**config.mk**
```make
export PLATFORM = ihp-sg13g2
export DESIGN_NAME = load_store_unit
export DESIGN_NICKNAME = d
export VERILOG_FILES = /design/src/rtl/load_store_unit.sv
export SDC_FILE = /design/constraint.sdc
export NUM_CORES = 1
export LEC_CHECK = 0
export ABC_AREA = 1
export ABC_CLOCK_PERIOD_IN_PS = 3340
export BUFFER_PORTS_ARGS = -buffer_cell sg13g2_buf_2
export CELL_PAD_IN_SITES_DETAIL_PLACEMENT = 1
export CELL_PAD_IN_SITES_GLOBAL_PLACEMENT = 1
export CORE_ASPECT_RATIO = 1.2
export CORE_MARGIN = 20
export CORE_UTILIZATION = 41
export DETAILED_ROUTE_END_ITERATION = 6
export PLACE_DENSITY_LB_ADDON = 0.15
export SLEW_MARGIN = 20
export SYNTH_ARGS = -nofsm -noshare
export SYNTH_HDL_FRONTEND = slang
export SYNTH_SLANG_ARGS = --single-unit
```
**constraint.sdc**
```tcl
create_clock -name clk -period 3.34 [get_ports clk]
set_input_delay 0.167 -clock clk [delete_from_list [all_inputs] [get_ports clk]]
set_output_delay 0.167 -clock clk [all_outputs]
set_load 0.01 [all_outputs]
```
**src/rtl/load_store_unit.sv**
```systemverilog
// Load/store unit between the core data port and a word-wide ram; sub-word stores use read-modify-write.
// Optional feature macro: LSU_MISALIGN_TRAP_EN (misaligned half/word accesses take the error path).
module load_store_unit #(
    parameter int ADDR_W = 32,
    parameter int RAM_AW = 16
) (
    input  logic              clk,
    input  logic              reset,
    input  logic              req_valid,
    output logic              req_ready,
    input  logic              req_we,
    input  logic [1:0]        req_size,
    input  logic              req_unsigned,
    input  logic [ADDR_W-1:0] req_addr,
    input  logic [31:0]       req_wdata,
    output logic              rsp_valid,
    output logic [31:0]       rsp_rdata,
    output logic              rsp_err,
    output logic              ram_we,
    output logic [31:0]       ram_addr,
    output logic [31:0]       ram_wdata,
    input  logic [31:0]       ram_rdata
);

    // Handshake: a request is taken on a rising edge where req_valid && req_ready;
    // req_ready is high only in IDLE, and the response is a single rsp_valid pulse
    // in RESP that the requester cannot stall.

    localparam logic [1:0] SZ_BYTE = 2'b00;
    localparam logic [1:0] SZ_HALF = 2'b01;
    localparam logic [1:0] SZ_WORD = 2'b10;
    localparam logic [1:0] SZ_RSVD = 2'b11;

    typedef enum logic [2:0] {
        IDLE,
        RD_ISSUE,
        RD_WAIT,
        WRITE,
        RESP
    } state_t;

    state_t state;
    state_t next_state;

    logic        accept;
    logic        req_err;
    logic [1:0]  req_lane;
    logic [31:0] req_index;
    logic        unused_addr_bits;

    logic        op_we;
    logic [1:0]  op_size;
    logic        op_unsigned;
    logic [1:0]  op_lane;
    logic [31:0] op_wdata;

    assign req_ready = (state == IDLE) && !reset;
    assign accept    = req_valid && req_ready;
    assign rsp_valid = (state == RESP);

    assign unused_addr_bits = ^req_addr[ADDR_W-1:RAM_AW+2];

`ifdef LSU_MISALIGN_TRAP_EN
    logic req_misaligned;
    assign req_misaligned = ((req_size == SZ_HALF) && req_addr[0]) ||
                            ((req_size == SZ_WORD) && (req_addr[1:0] != 2'b00));
    assign req_err = (req_size == SZ_RSVD) || req_misaligned;
`else
    assign req_err = (req_size == SZ_RSVD);
`endif

    // Lane is forced to the natural alignment of the access size; with the trap
    // enabled a misaligned request never gets this far, so the forcing is harmless.
    always_comb begin
        req_lane = req_addr[1:0];
        case (req_size)
            SZ_HALF: req_lane = {req_addr[1], 1'b0};
            SZ_WORD: req_lane = 2'b00;
            default: req_lane = req_addr[1:0];
        endcase
    end

    always_comb begin
        req_index = '0;
        req_index[RAM_AW-1:0] = req_addr[RAM_AW+1:2];
    end

    function automatic logic [31:0] merge_word(input logic [31:0] base,
                                               input logic [31:0] wdata,
                                               input logic [1:0]  size,
                                               input logic [1:0]  lane);
        logic [31:0] w;
        w = base;
        case (size)
            SZ_BYTE: w[{lane, 3'b000} +: 8] = wdata[7:0];
            SZ_HALF: w[{lane[1], 4'b0000} +: 16] = wdata[15:0];
            default: w = wdata;
        endcase
        return w;
    endfunction

    function automatic logic [31:0] extract_word(input logic [31:0] word,
                                                 input logic [1:0]  size,
                                                 input logic        is_unsigned,
                                                 input logic [1:0]  lane);
        logic [31:0] s;
        logic [31:0] r;
        s = word >> {lane, 3'b000};
        case (size)
            SZ_BYTE: r = is_unsigned ? {24'h0, s[7:0]} : {{24{s[7]}}, s[7:0]};
            SZ_HALF: r = is_unsigned ? {16'h0, s[15:0]} : {{16{s[15]}}, s[15:0]};
            default: r = word;
        endcase
        return r;
    endfunction

    always_ff @(posedge clk or posedge reset) begin
        if (reset) begin
            state <= IDLE;
        end else begin
            state <= next_state;
        end
    end

    always_comb begin
        next_state = state;
        case (state)
            IDLE: begin
                if (accept) begin
                    if (req_err) begin
                        next_state = RESP;
                    end else if (req_we && (req_size == SZ_WORD)) begin
                        next_state = WRITE;
                    end else begin
                        next_state = RD_ISSUE;
                    end
                end
            end
            RD_ISSUE: next_state = RD_WAIT;
            RD_WAIT:  next_state = op_we ? WRITE : RESP;
            WRITE:    next_state = RESP;
            RESP:     next_state = IDLE;
            default:  next_state = IDLE;
        endcase
    end

    always_ff @(posedge clk or posedge reset) begin
        if (reset) begin
            op_we       <= 1'b0;
            op_size     <= 2'b00;
            op_unsigned <= 1'b0;
            op_lane     <= 2'b00;
            op_wdata    <= '0;
            ram_we      <= 1'b0;
            ram_addr    <= '0;
            ram_wdata   <= '0;
            rsp_rdata   <= '0;
            rsp_err     <= 1'b0;
        end else begin
            // Registered so ram_we is high for exactly the single WRITE cycle.
            ram_we <= (next_state == WRITE);

            if (accept) begin
                op_we       <= req_we;
                op_size     <= req_size;
                op_unsigned <= req_unsigned;
                op_lane     <= req_lane;
                op_wdata    <= req_wdata;
                if (!req_err) begin
                    ram_addr <= req_index;
                end
                if (req_we && (req_size == SZ_WORD) && !req_err) begin
                    ram_wdata <= req_wdata;
                end
            end

            // ram_rdata is valid during RD_WAIT; merge it into the write word here.
            if ((state == RD_WAIT) && op_we) begin
                ram_wdata <= merge_word(ram_rdata, op_wdata, op_size, op_lane);
            end

            if ((next_state == RESP) && (state != RESP)) begin
                rsp_err <= (state == IDLE);
                if ((state == RD_WAIT) && !op_we) begin
                    rsp_rdata <= extract_word(ram_rdata, op_size, op_unsigned, op_lane);
                end else begin
                    rsp_rdata <= '0;
                end
            end
        end
    end

endmodule

```
Word-level counts from Yosys, hierarchy flattened --
Cells that the tools add are included.
Word-level totals: register bits after elaboration 123, latch bits 0, RAM bits 0, ROM bits 0, input bits 103, output and inout port bits 100, logic and storage cells 62, memories 0
Cells by class: add/subtract/negate cells 2, $mul 0, divide/modulo/power cells 0, magnitude comparators 0, equal/unequal tests 11, shift operators 5, mux-type cells 16, bitwise gates (word level) 1, reduce and logical (&&, ||, !) cells 16
Operators with widths (count):
- two-way mux 32 bit | 6
- case mux 32 bit (2 select lines) | 2
- bitwise mux 32 bit | 2
- variable shift 16 x 7 -> 32 bit (first input constant) | 1
- variable shift 8 x 7 -> 32 bit (first input constant) | 1
- variable part select 16 x 7 -> 32 bit | 1
- variable part select 8 x 7 -> 32 bit | 1
- >> shifter 32 x 5 -> 16 bit | 1
- negator 5 -> 7 bit | 2
- case mux 3 bit (4 select lines) | 1
- == test 3 x 2 -> 1 bit (second input constant) | 3
- two-way mux 3 bit | 3
- logical AND 1 bit | 7
- == test 3 bit (second input constant) | 2
- == test 2 x 1 -> 1 bit (second input constant) | 2
- == test 2 bit (second input constant) | 2
- case mux 2 bit (2 select lines) | 1
- AND reduction 2 bit | 2
- nonzero test 2 bit | 2
- == test 3 x 1 -> 1 bit (second input constant) | 1
- logical NOT 1 bit | 3
- logical NOT 3 bit | 1
- inequality test 3 bit (second input constant) | 1
- logical NOT 2 bit | 1
- other kinds (2) | 2

Logic depth before layout (Yosys ltp) --
Gate-level depths: netlist of the first run.
word-level depth 8, depth in mapped cells 12, depth with buffers taken out 10

Worst setup path before layout of the first run --
Ideal clock, no wire load.
path type input-to-reg, start point in reset, end point reg ram_wdata[19], library setup time 116 ps, data arrival time 2933 ps, required time 3224 ps, setup slack 291 ps, cell stages on the path 10, buffers on the path 3, cells stage by stage inv_1 > nand3_1 > buf_4 > nor2_2 > buf_8 > nor2_1 > nor2_2 > buf_8 > nand2_2 > nand2_1
Between the ends: longest elaborated chain between the ends 5
RTL lines:
- start, declared | RTL line 8 | input logic reset,
- logical NOT 1 bit (no source line)
- logical AND 1 bit | RTL line 57 | assign req_ready = (state == IDLE) && !reset;
- logical AND 1 bit | RTL line 58 | assign accept = req_valid && req_ready;
- nonzero test 2 bit (no source line)
- AND reduction 2 bit (no source line)
- end signal, assigned | RTL line 173 | ram_wdata <= req_wdata;
- end signal, assigned | RTL line 179 | ram_wdata <= merge_word(ram_rdata, op_wdata, op_size, op_lane);
- end, declared | RTL line 21 | output logic [31:0] ram_wdata,
Every way passes these cells. A chain may end at the register's enable or synchronous reset.

Worst setup path after layout of the first run --
start point reg state[0], end point reg rsp_rdata[13]
Between the ends: longest elaborated chain between the ends 7, elaborated cells on any way between the ends 13, those cells by class 5 x eq/ne; 3 x mux; 5 x reduce/logical
RTL lines:
- start, declared | RTL line 42 | state_t state;
- start signal, assigned | RTL line 121 | state <= next_state;
- logical NOT 3 bit | RTL line 57, 127
- logical AND 1 bit | RTL line 57
- logical AND 1 bit | RTL line 58
- two-way mux 3 bit | RTL line 129 | if (accept) begin
- case mux 3 bit (4 select lines) | RTL line 127 | case (state)
- == test 3 bit | RTL line 182 | if ((next_state == RESP) && (state != RESP)) begin
- logical AND 1 bit | RTL line 182
- end signal, assigned | RTL line 185 | rsp_rdata <= extract_word(ram_rdata, op_size, op_unsigned, op_lane);
- end, declared | RTL line 17 | output logic [31:0] rsp_rdata,
Parallel ways exist; a longest one is shown, timed or not.

==> results of run 1 <==
==> cell usage in the layout (no fill, tap or decap), types with 18 or more instances in the layout <==
cell type	n
sg13g2_dfrbpq_1	123
sg13g2_buf_1	83
sg13g2_mux2_1	39
sg13g2_nand2_1	324
sg13g2_dlygate4sd3_1	52
sg13g2_a21oi_1	50
sg13g2_buf_8	33
sg13g2_inv_1	56
sg13g2_buf_2	172
sg13g2_nor2_1	80
sg13g2_nand2_2	31
sg13g2_o21ai_1	33
sg13g2_nor2b_1	18
sg13g2_nand3_1	57
==> kinds of logic (layout without fill, tap and decap cells) <==
kind of cell / after synthesis / in the layout / share of synthesized area, %
AO/OA/AOI/OAI: 91 / 91 / 6.60
buffers and inverters: 119 / 416 / 7.66
flip-flops: 123 / 123 / 47.1
other: 1 / 16 / 0.0568
multiplexers: 39 / 39 / 5.53
AND/OR/NAND/NOR: 537 / 537 / 33.0
==> routing by layer <==
| layer | GRT usage (%) | vias up | part of all wire (%) |
|---|---|---|---|
| Metal1 | - | 3579 | - |
| Metal2 | 25.8 | 3250 | 54 |
| Metal3 | 16.4 | 84 | 45 |
| Metal4 | 0.102 | 0 | 1.5 |
| Metal5 | 0 | - | 0 |
==> worst max-delay path: stages, from the launching register on <==
cell	delay (ns)
sg13g2_dfrbpq_1	0.22
sg13g2_nor3_2	0.12
sg13g2_nand3_1	0.21
sg13g2_inv_2	0.06
sg13g2_buf_1	0.17
sg13g2_nand2_1	0.13
sg13g2_nand2_1	0.12
sg13g2_inv_4	0.06
sg13g2_buf_1	0.12
sg13g2_buf_1	0.13
sg13g2_buf_1	0.17
sg13g2_nand2_1	0.06
sg13g2_nand2_1	0.05
==> state kept, by name, indices dropped and copies added, names as in the netlist <==
signal       cells
ram_wdata       32
ram_we           1
rsp_err          1
op_unsigned      1
rsp_rdata       32
ram_addr        16
op_wdata        32
state            3
op_size          2
op_lane          2
op_we            1
==> final timing paths <==
path | start | to | slack, ns
min in group asynchronous | reset | ram_addr[13] | 0.17
max in group asynchronous | reset | rsp_rdata[0] | 2.23
worst min-delay path | req_wdata[2] | op_wdata[2] | 0.01
worst min register to register | ram_wdata[31] | ram_wdata[31] | 0.29
worst max-delay path | state[0] | rsp_rdata[13] | 1.58
worst max register to register | state[0] | rsp_rdata[13] | 1.58
==> final cells by class <==
class / instances / share of cell area (%)
clock buffer: 49 / 8.97
clock inverter: 5 / 0.162
inverter: 55 / 1.87
multi-input combinational: 667 / 34.4
sequential: 123 / 35.9
tie: 16 / 0.692
timing repair buffer: 307 / 18.0
==> power groups by stage <==
stage | clock network, uW | logic, uW | registers, uW
5_1_grt | 2120 | 2450 | 3210
4_1_cts | 2030 | 2190 | 3150
2_1_floorplan | 0 | 1320 | 3160
3_3_place_gp | 0 | 2080 | 3140
6_report | 2020 | 2180 | 3150
3_5_place_dp | 0 | 2130 | 3150
==> through the flow <==
step	std cells	hold slack, ns	cell area (sq um)	total power, uW
after global placement	1116	0.280	14400	5220
final	1222	0.0143	16800	7360
after detailed placement	1116	0.283	14400	5280
after global routing	1222	0.0142	16800	7780
after CTS	1222	0.00349	16800	7370
after floorplan	925	0.266	12900	4490
==> run summary, run 1 <==
The run finished, with violations left. The final reports fail on fanout limit. No sink is reached through more buffers than the 3 on the longest clock path. The clock tree root driver cell is sg13g2_buf_8. The tools report the count of clock tree sinks as 123. Reported leakage power: 0.852 uW.

Dividing total power by cell area gives a power density of 439 mW/mm^2. In the routed layout, each cell is associated on average with a via count of 5.66. Detailed-route via count: 6913. TritonCTS built the clock tree.

In this run switching power makes up 29.4% of total power. The number of different library cells used by synthesis comes to 25. Headroom to the max-slew limit came out at 68.3%. Of the total power, the clock network draws 27.5%. Detailed placement ended at an HPWL of 27500 um. Metal3 wire length: 16300 um.

The max-fanout violation count came out at 1. Maximum clock frequency: 568 MHz. Count of instances resized after the clock tree is built: 0. The most common cell in the synthesized netlist is sg13g2_nand2_1. The area growth from synthesis to layout is 31.2%. The run gives 0 as the initial antenna violation count. Area of the core: 0.0304 sq mm. The cell count after synthesis came out at 910.

The first routing iteration left 271 violations. In the final routing, the length of wire on Metal2 measures 19800 um. In the final layout, the share of cells above drive strength 1 is 21.5%. Dividing the detail-routed wire length by the instance count gives 30.0 um.

Cell type with the highest aggregate area in the netlist: sg13g2_dfrbpq_1. Before CTS, the worst setup slack after placement is 1.49 ns. The synthesized netlist occupies a cell area of 0.0128 sq mm. Counting instances, the worst hold path has a depth of 3.

Summed over all layers, the routed wires come to 36600 um. The first detailed-routing pass took 4 iterations. The run gives 42.1% as the initial core utilization.

The die is 233 um tall. In this run the worst path has a maximum fanout of 8. The die covers 0.0470 sq mm.

The clock tree synthesis step divided the H-tree into 5 levels. Setup repair after global routing left no endpoint under its margin. After clock tree synthesis, the clock-pin slew on the worst setup and hold paths is 0.03 ns. For the combinational group share of total power, the log shows 29.7%. The critical path is of the reg -> reg type. The path class of the lowest-slack min-delay path is in -> reg. Clock buffer count from CTS: 49.

The net count of the finished layout is 1322, and the wire length of the first global-routing pass is 54500 um. The internal power of the cells totals 5190 uW. Across every metal layer, demand over resource in global routing totals 10.4%. The count of buffers from port buffering is 172, and the post-layout minimum cycle time is 1.76 ns.

The number of antenna diodes in the final layout is 0. Summed over all layers, the global routing overflow is 0. The count of final hold-check violations is 0, and the depth of the worst register-to-register path is 12.

Measured along the x axis, the die boundary spans 201 um. The tools report the post-synthesis sequential area ratio as 47.1%. Final weighted congestion in routability-driven placement: 0.524. The via count of the first global-routing pass came out at 7563.

The tools report the standard-cell row count as 50. The area fraction of the dominant cell type after synthesis is 47.1%. The run gives 0 as the post-route DRC violation count.

Worst-margin pin slew: 0.795 ns. After layout, the worst path uses 52.7% of the clock period. Setup violations remaining at the end of the flow were counted as 0. The number of setup buffers added after CTS is 0. The number of violations of the max-capacitance limit is 0. The number of tap cells inserted is 0, and the top-level I/O count is 203.

The tools report the critical path required time as 3.59 ns. Data on the critical path arrives at its endpoint at 2.01 ns. Across the whole layout, storage elements account for 0.00603 sq mm. The average size of a mapped cell works out to 14.1 sq um. For this run, the leading register cell type out of synthesis is sg13g2_dfrbpq_1. After synthesis, the cell types taking the most area are sg13g2_dfrbpq_1, sg13g2_nand2_1, sg13g2_mux2_1, sg13g2_nor2_1, sg13g2_nand3_1. The tools report the clock latency on the worst-skew pair as 0.38 ns. Summed negative setup slack over all endpoints: 0 ns.

The clock arrives with 0.0127 ns of skew. Number of flip-flops and latches in the synthesized netlist: 123. In the final layout, the multi-input gates occupy 0.00578 sq mm.

Sequential cells burn 42.8% of the power. The sort of element at the end of the critical path is a register. The peak ir drop on the vdd network was 14.6 mV; the fraction of the core area covered by cells at the end of the flow was 55.2%. Counting the fill cells in the layout gives 2108. The tools report the number of warnings reported in the yosys synthesis log as 1. In the post-route analysis, the smallest setup slack over all paths is 1.58 ns. The power spent charging and discharging nets is 2160 uW, and the maximum number of pins on one net before global-route repair is 17. Summed over all nets, wire length on Metal4 after detailed routing comes to 563 um.

After clock tree synthesis, the flow added hold-fix buffers numbering 52. The count of pins over their slew limit was 0. Element type at the critical path start: a register. The count of nets left with antenna violations once routing finished came out at 0. By count the netlist is led by sg13g2_nand2_1, sg13g2_dfrbpq_1, sg13g2_nor2_1.
No activity file was read; power rests on OpenSTA's default activity.
==> run 2: changes to the inputs <==
--- a/config.mk
+++ b/config.mk
@@ -5,14 +5,14 @@
 export SDC_FILE = /design/constraint.sdc
 export NUM_CORES = 1
 export LEC_CHECK = 0
-export ABC_AREA = 1
-export ABC_CLOCK_PERIOD_IN_PS = 3340
+export ABC_AREA = 0
+export ABC_CLOCK_PERIOD_IN_PS = 1600
 export BUFFER_PORTS_ARGS = -buffer_cell sg13g2_buf_2
 export CELL_PAD_IN_SITES_DETAIL_PLACEMENT = 1
 export CELL_PAD_IN_SITES_GLOBAL_PLACEMENT = 1
 export CORE_ASPECT_RATIO = 1.2
 export CORE_MARGIN = 20
-export CORE_UTILIZATION = 41
+export CORE_UTILIZATION = 38
 export DETAILED_ROUTE_END_ITERATION = 6
 export PLACE_DENSITY_LB_ADDON = 0.15
 export SLEW_MARGIN = 20
==> constraint.sdc (replaced) <==
create_clock -name clk -period 1.6 [get_ports clk]
set_input_delay 0.08 -clock clk [delete_from_list [all_inputs] [get_ports clk]]
set_output_delay 0.08 -clock clk [all_outputs]
set_load 0.01 [all_outputs]
==> run 2 against run 1 <==
  * Largest cell class unchanged
  * Power grew 110%
  * The flow still finishes with violations (fanout limit)
  * Critical endpoint is now ram_wdata[22]
  * Hold slack gained 0.0060 ns
  * Global-route usage shrank 0.66 points
  * Die area shrank 1.6%
==> run summary, run 2 <==
The wire length reported by the detailed router is 33900 um. The flow ran to the end, but the final reports show violations. Top cell family by delay on the critical path: simple AND/OR/NAND/NOR gates. Entering global routing, the biggest net connects 17 pins. The clock latency on the worst-skew pair is 0.37 ns, and the fraction of final layout cells sized beyond drive strength 1 is 24.4%. The top-level I/O count was 203. The area of the core is 0.0295 sq mm, and the post-synthesis cell area is 0.0116 sq mm. The combinational group share of total power is 29.2%, and the fraction of the cycle the final worst path needs is 89.6%. After synthesis the netlist holds a flip-flop and latch count of 123. Clock tree synthesis found a total of 123 sinks. The clock network is responsible for 26.8% of the overall power. The clock tree root driver cell was sg13g2_buf_8. The peak fanout along the critical path was 7. The commonest cells after synthesis are sg13g2_dfrbpq_1, sg13g2_mux2_1, sg13g2_nand2_1.

Setup violations remaining at the end of the flow were counted as 0. In this run the remaining antenna-violating nets after routing total 0. The tools report the final setup skew as 0.00417 ns.

Across the run, the number of max-cap violations was 0. The switching part of the total was 26.4%; the worst path arrival time was 1.68 ns. Clock tree synthesis inserted a total of 49 buffers. Detailed placement ended at an HPWL of 25900 um. In this run the static leakage power is 0.888 uW. From synthesis to final layout, the design area changed by 39.4%. Once the floorplan was initialized, standard cells occupied 39.4% of the core. For the post-synthesis sequential area ratio, the log shows 51.9%. Sequential cells account for 43.9% of the total power.

For this run, the detailed router's first-pass iteration total came to 4. The die covers 0.0462 sq mm. The floorplan step set the die height to 232 um. Averaged over all synthesized cells, the footprint is 19.4 sq um.

Sum of overflow across all layers after global routing: 0. Critical path's most frequent cell: sg13g2_mux2_1. Setup repair after global routing left no endpoint under its margin.

The run gives 324 as the number of DRC markers in iteration 0. Together, buffers and inverters on the worst path number 2. The count of pins over their slew limit is 0, and the detailed-route via count is 5857. In the post-synthesis netlist, the biggest area contributors are sg13g2_dfrbpq_1, sg13g2_mux2_1, sg13g2_a22oi_1, sg13g2_nand2_1, sg13g2_o21ai_1. The tools report the max-fanout violation count as 1.

Cell internal power was estimated by the tool at 11400 uW. In this run the horizontal extent of the chip is 200 um. The cell with the most instances after synthesis is sg13g2_dfrbpq_1. Largest incremental delay on the critical path: 0.23 ns. Timing would allow up to 698 MHz. sg13g2_dfrbpq_1 takes more of the synthesized area than any other cell.

The number of warnings reported in the yosys synthesis log came out at 1. Post-layout minimum cycle time: 1.43 ns. Cells fill 54.9% of the core in the end. The wire length of the first global-routing pass was 49800 um.

Antenna diode count: 0. The count of final hold-check violations was 0. Via count of the first global-routing pass: 6412. The most used flip-flop cell after synthesis is sg13g2_dfrbpq_1. The number of buffers between clock root and the deepest sink came out at 3.

The top cell types in the final layout, fill and taps aside, are sg13g2_buf_2, sg13g2_dfrbpq_1, sg13g2_mux2_1, sg13g2_dlygate4sd3_1, sg13g2_buf_1. The most frequent standard cell in the layout excluding fill and tap cells is sg13g2_buf_2. Once the clock tree was built, the setup fixing pass inserted 0 buffers. The cell count after synthesis came out at 599. The count of cell types in the netlist was 28. The checks that failed: fanout limit. The worst-margin pin slew is 0.401 ns, and the final weighted congestion in routability-driven placement is 0.561. Headroom to the max-slew limit came out at 84.0%. Dividing the detail-routed wire length by the instance count gives 35.7 um.

The count of buffers from port buffering works out to 172. On the final layout, the worst hold slack is 0.0203 ns. The worst setup path is captured at a register.

Clock transition at the registers of the reported paths: 0.02 ns. For this run, the total global-route usage over all layers was measured as 9.71%. For this design the ratio of total power to cell area is 960 mW/mm^2. The worst setup path is of the reg -> reg kind.

The run gives 0 as the initial antenna violation count. The filler cells instantiated in the layout total 1861. The path class of the lowest-slack min-delay path is in -> reg. The worst-case IR drop observed on VDD is 18.0 mV. Walking the worst path, the cells encountered are or2_1 -> or4_1 -> nand2b_1 -> buf_8 -> buf_1 -> mux2_1 -> mux2_1. TritonCTS built the clock tree. For this run, design rule violations remaining after detail routing come to 0.

After routing, the total negative slack on setup checks comes to 0 ns. The largest registers in the layout are op_wdata x32, ram_wdata x32, rsp_rdata x32. Using the TritonRoute via totals, the vias-per-cell ratio works out to 6.18. The number of tap cells inserted is 0. The worst setup path is launched from a register.

The initialized floorplan defines 49 standard-cell rows. The top cell type by area accounts for 51.9% of the synthesized area. For this run, the post-layout net count is 1047. The largest individual stage delay along the critical path comes from the cell sg13g2_dfrbpq_1. The run gives 1.85 ns as the critical path required time. The maximum level of the CTS H-tree is 5, and the power spent charging and discharging nets is 4100 uW. The design draws 15500 uW.
[run 2: stage by stage]
step	std cells	setup slack [ns]	cell area, sq um
final	947	0.166	16200
after floorplan	614	0.233	11700
after detailed placement	808	0.172	13300
after global placement	808	0.195	13300
after CTS	947	0.174	16200
after global routing	947	0.0719	16200
[run 2: logic make-up (layout without fill, tap and decap cells)]
| logic type | count (synthesis) | in the layout | share of synthesized area, % |
|---|---|---|---|
| AOI/OAI and AO/OA | 141 | 141 | 12.8 |
| muxes | 123 | 123 | 19.4 |
| DFF | 123 | 123 | 51.9 |
| and+or+nand+nor | 121 | 121 | 8.74 |
| buffers and inverters | 90 | 423 | 7.17 |
| other | 1 | 16 | 0.0625 |
[run 2: layer usage]
metal   vias to the layer above  wire [um]  global-route usage (%)
Metal5                        -          0                       0
Metal4                        0       1310                   0.254
Metal3                      131      14200                    14.4
Metal2                     2799      18400                    25.4
Metal1                     2927          -                       -
[run 2: final cells by class]
cell class                 count  area, sq um  area share, %
multi-input combinational    385         4760           29.4
timing repair buffer         344         3630           22.4
clock buffer                  49         1500           9.29
inverter                      25          138          0.851
clock inverter                 5         27.2          0.168
sequential                   123         6030           37.2
tie                           16          116          0.717
[run 2: power by group through the flow]
stage / combinational, uW / sequential [uW] / clock (uW)
2_1_floorplan: 2750 / 6790 / 0
3_3_place_gp: 4280 / 6820 / 0
3_5_place_dp: 4390 / 6860 / 0
4_1_cts: 4560 / 6840 / 4200
5_1_grt: 4970 / 6960 / 4380
6_report: 4550 / 6830 / 4170
[run 2: path summary, 6_finish.rpt]
path                            slack (ns)           from             to  depth (start not counted)
worst max-delay path                  0.17       state[0]  ram_wdata[22]                          7
worst min-delay path                  0.02  ram_rdata[19]  rsp_rdata[19]                          3
worst max register to register        0.17       state[0]  ram_wdata[22]                          7
worst min register to register        0.29  rsp_rdata[10]  rsp_rdata[10]                          2
max in group asynchronous             1.02          reset    op_wdata[3]                          4
min in group asynchronous             0.17          reset    ram_addr[9]                          3
[run 2: timing repair]
action | 4_1_cts | 5_1_grt
endpoints found under the hold margin | 108 | 0
gates resized for setup | 0 | 0
hold buffers | 85 | 0
[run 2: tightest hold or removal path: stages]
cell            delay, ns
sg13g2_buf_2         0.11
sg13g2_a22oi_1       0.09
sg13g2_nand2_1       0.05
==> run 3: changes to the inputs <==
--- a/config.mk
+++ b/config.mk
@@ -14,7 +14,7 @@
 export CORE_MARGIN = 20
 export CORE_UTILIZATION = 38
 export DETAILED_ROUTE_END_ITERATION = 6
-export PLACE_DENSITY_LB_ADDON = 0.15
+export PLACE_DENSITY_LB_ADDON = 0.1
 export SLEW_MARGIN = 20
 export SYNTH_ARGS = -nofsm -noshare
 export SYNTH_HDL_FRONTEND = slang
==> run 3 against run 2 <==
  * The run still ends with fanout limit unresolved
  * Power down 0.59%
  * Die area stayed put
  * Clock-buffer cell count is the same
  * Non-clock buffer count down 13
  * Hold slack got worse by 0.0038 ns
  * Critical endpoint is now ram_wdata[3]
==> run summary, run 3 (synthesis gave the netlist of run 2 again) <==
The run finished, with violations left. The final reports fail on fanout limit. Setup violations remaining at the end of the flow were counted as 0.

The detailed-route via count was 5867. For this run, the slowest stage of the critical path takes 0.24 ns. The critical path's most frequent cell was sg13g2_mux2_1.

Global routing used 9.38% of the available tracks. Along the worst path, the maximum fanout reaches 8. Entering global routing, the biggest net connects 17 pins.

Post-CTS repair changed the size of 0 cells. The clock tree root driver cell was sg13g2_buf_8. After detailed routing, the average wire length per cell comes to 35.2 um.

For the final routed database, the setup TNS stands at 0 ns. STA puts the critical path data required time at 1.85 ns. After global routing the overflow that remains totals 0. Relative to the synthesized area, the layout overhead comes to 38.0%. Timing analysis after detailed placement gives a worst setup slack of 0.102 ns. Power density of the placed cells: 964 mW/mm^2. The initial antenna violation count was 0. Path class of the lowest-slack min-delay path: in -> reg.

The logs give 3 for the number of buffers between clock root and the deepest sink and 0 for the remaining antenna violation count. The first global-routing pass estimated 48900 um of wire. The count of final hold-check violations was 0. The sort of element at the end of the critical path is a register. The tool flagged a number of max-cap violations equal to 0. The tools report the number of DRC markers in iteration 0 as 248. STA puts the critical path data arrival time at 1.74 ns. At the pin with the least slew margin, the transition time is 0.424 ns. The final setup skew came out at 0.00856 ns. For the clock buffer count from CTS, the log shows 49. The clock latency on the worst-skew pair was 0.37 ns; the maximum level of the CTS H-tree was 5. The count of pins over their slew limit came out at 0.

Max-fanout violation count: 1. TritonCTS built the clock tree. The via density per instance came out at 6.28. Leaving out fill and tap cells, the most frequent cell in the layout is sg13g2_buf_2. The standard-cell row count was 49. The post-layout minimum cycle time was 1.49 ns; the placed wire-length estimate after detailed placement was 25700 um.

The finished layout holds 934 standard cells, fillers aside. The worst slew slack as a fraction of its limit is 83.1%. Traced cell by cell, the critical path runs through or2_1 -> or4_1 -> nand2b_1 -> buf_4 -> buf_1 -> mux2_1 -> mux2_1.

The worst setup slack for register-to-register paths came out at 0.11 ns. The floorplan step set the die height to 232 um. The count of buffers added on input and output ports is 172. The clock transition at the registers of the reported paths works out to 0.03 ns. After clock tree synthesis, the setup repair step added 0 buffers. The fraction of the cycle the final worst path needs is 93.4%, and the via count of the first global-routing pass is 6392.

VDD sags by at most 11.6 mV. The top cell types in the final layout, fill and taps aside, are sg13g2_buf_2, sg13g2_dfrbpq_1, sg13g2_mux2_1, sg13g2_dlygate4sd3_1, sg13g2_buf_1. The top-level I/O count was 203. The number of inserted filler cells in the final layout was 1861; the net count of the finished layout was 1034. The critical path is of the reg -> reg type.

The clock drives 123 sinks. The number of buffers and inverters on the critical path is 2. The first TritonRoute pass finished after 4 iterations. For this block, the routed nets add up to 32900 um of wire. The fraction of the core area covered by cells at the end of the flow is 54.3%, and the final weighted congestion in routability-driven placement is 0.558.

The core region is 0.0295 sq mm. Hold repair after CTS inserted 81 buffers. Cells with a size suffix above 1 make up 24.5% of the layout.

Setup repair after global routing left no endpoint under its margin. The worst path meets setup with 0.105 ns of slack. The initial core utilization came out at 39.4%. The tools report the element type at the critical path start as a register. The cell family contributing the most delay on the critical path is simple AND/OR/NAND/NOR gates. The logs give 799 for the count of placed standard cells including taps and 0 for the post-route DRC violation count.

The largest registers in the layout are op_wdata x32, ram_wdata x32, rsp_rdata x32. The maximum clock frequency came out at 669 MHz. The tools report the antenna diode count as 0. The area of the die came out at 0.0462 sq mm. The horizontal die dimension came out at 200 um. During tapcell insertion the tool placed 0 well taps. The analysis attributes to cell leakage a power of 0.900 uW. Among all stages on the critical path, the largest delay is contributed by sg13g2_or4_1.
-- run 3: worst paths after layout --
kind	from	cells past startpoint	end
max	state[2]	7	ram_wdata[3]
max in group asynchronous	reset	4	op_wdata[1]
min reg2reg	rsp_rdata[8]	2	rsp_rdata[8]
max reg2reg	state[2]	7	ram_wdata[3]
min in group asynchronous	reset	3	ram_wdata[13]
min	ram_rdata[11]	3	rsp_rdata[11]
-- run 3: metrics by stage --
step	cell area [sq um]	hold slack (ns)	total power [uW]
final	16000	0.0165	15500
after global routing	16000	0.0212	16200
after CTS	16000	0.00600	15500
after detailed placement	13200	0.247	11200
after global placement	13200	0.246	11100
after floorplan	11700	0.176	9540
-- run 3: worst reg2reg max path: cells and delay by family (launching register included) --
| family | cells | stage delay (ns) |
|---|---|---|
| multiplexers | 2 | 0.31 |
| buffers and inverters | 2 | 0.31 |
| flip-flops | 1 | 0.23 |
| AND/OR/NAND/NOR | 3 | 0.53 |
-- run 3: report_power, final --
part / switching, uW / total [uW] / internal, uW
Sequential: 670 / 6840 / 6170
Clock: 1190 / 4150 / 2970
Combinational: 2190 / 4460 / 2270
Total: 4050 / 15500 / 11400
-- run 3: cell type report --
class,count,area [sq um],area share [%]
flip-flops and latches,123,6030,37.6
multi-input cells,385,4760,29.7
repair buffers,331,3470,21.6
clock buffers,49,1500,9.38
inverters,25,138,0.860
tie cells,16,116,0.724
clock inverters,5,27.2,0.170
-- run 3: metal layers --
metal	wire, um	track usage [%]	up-vias
Metal2	17800	23.6	2842
Metal4	511	0	9
Metal3	14500	14.8	110
Metal1	-	-	2906
Metal5	41	0	-
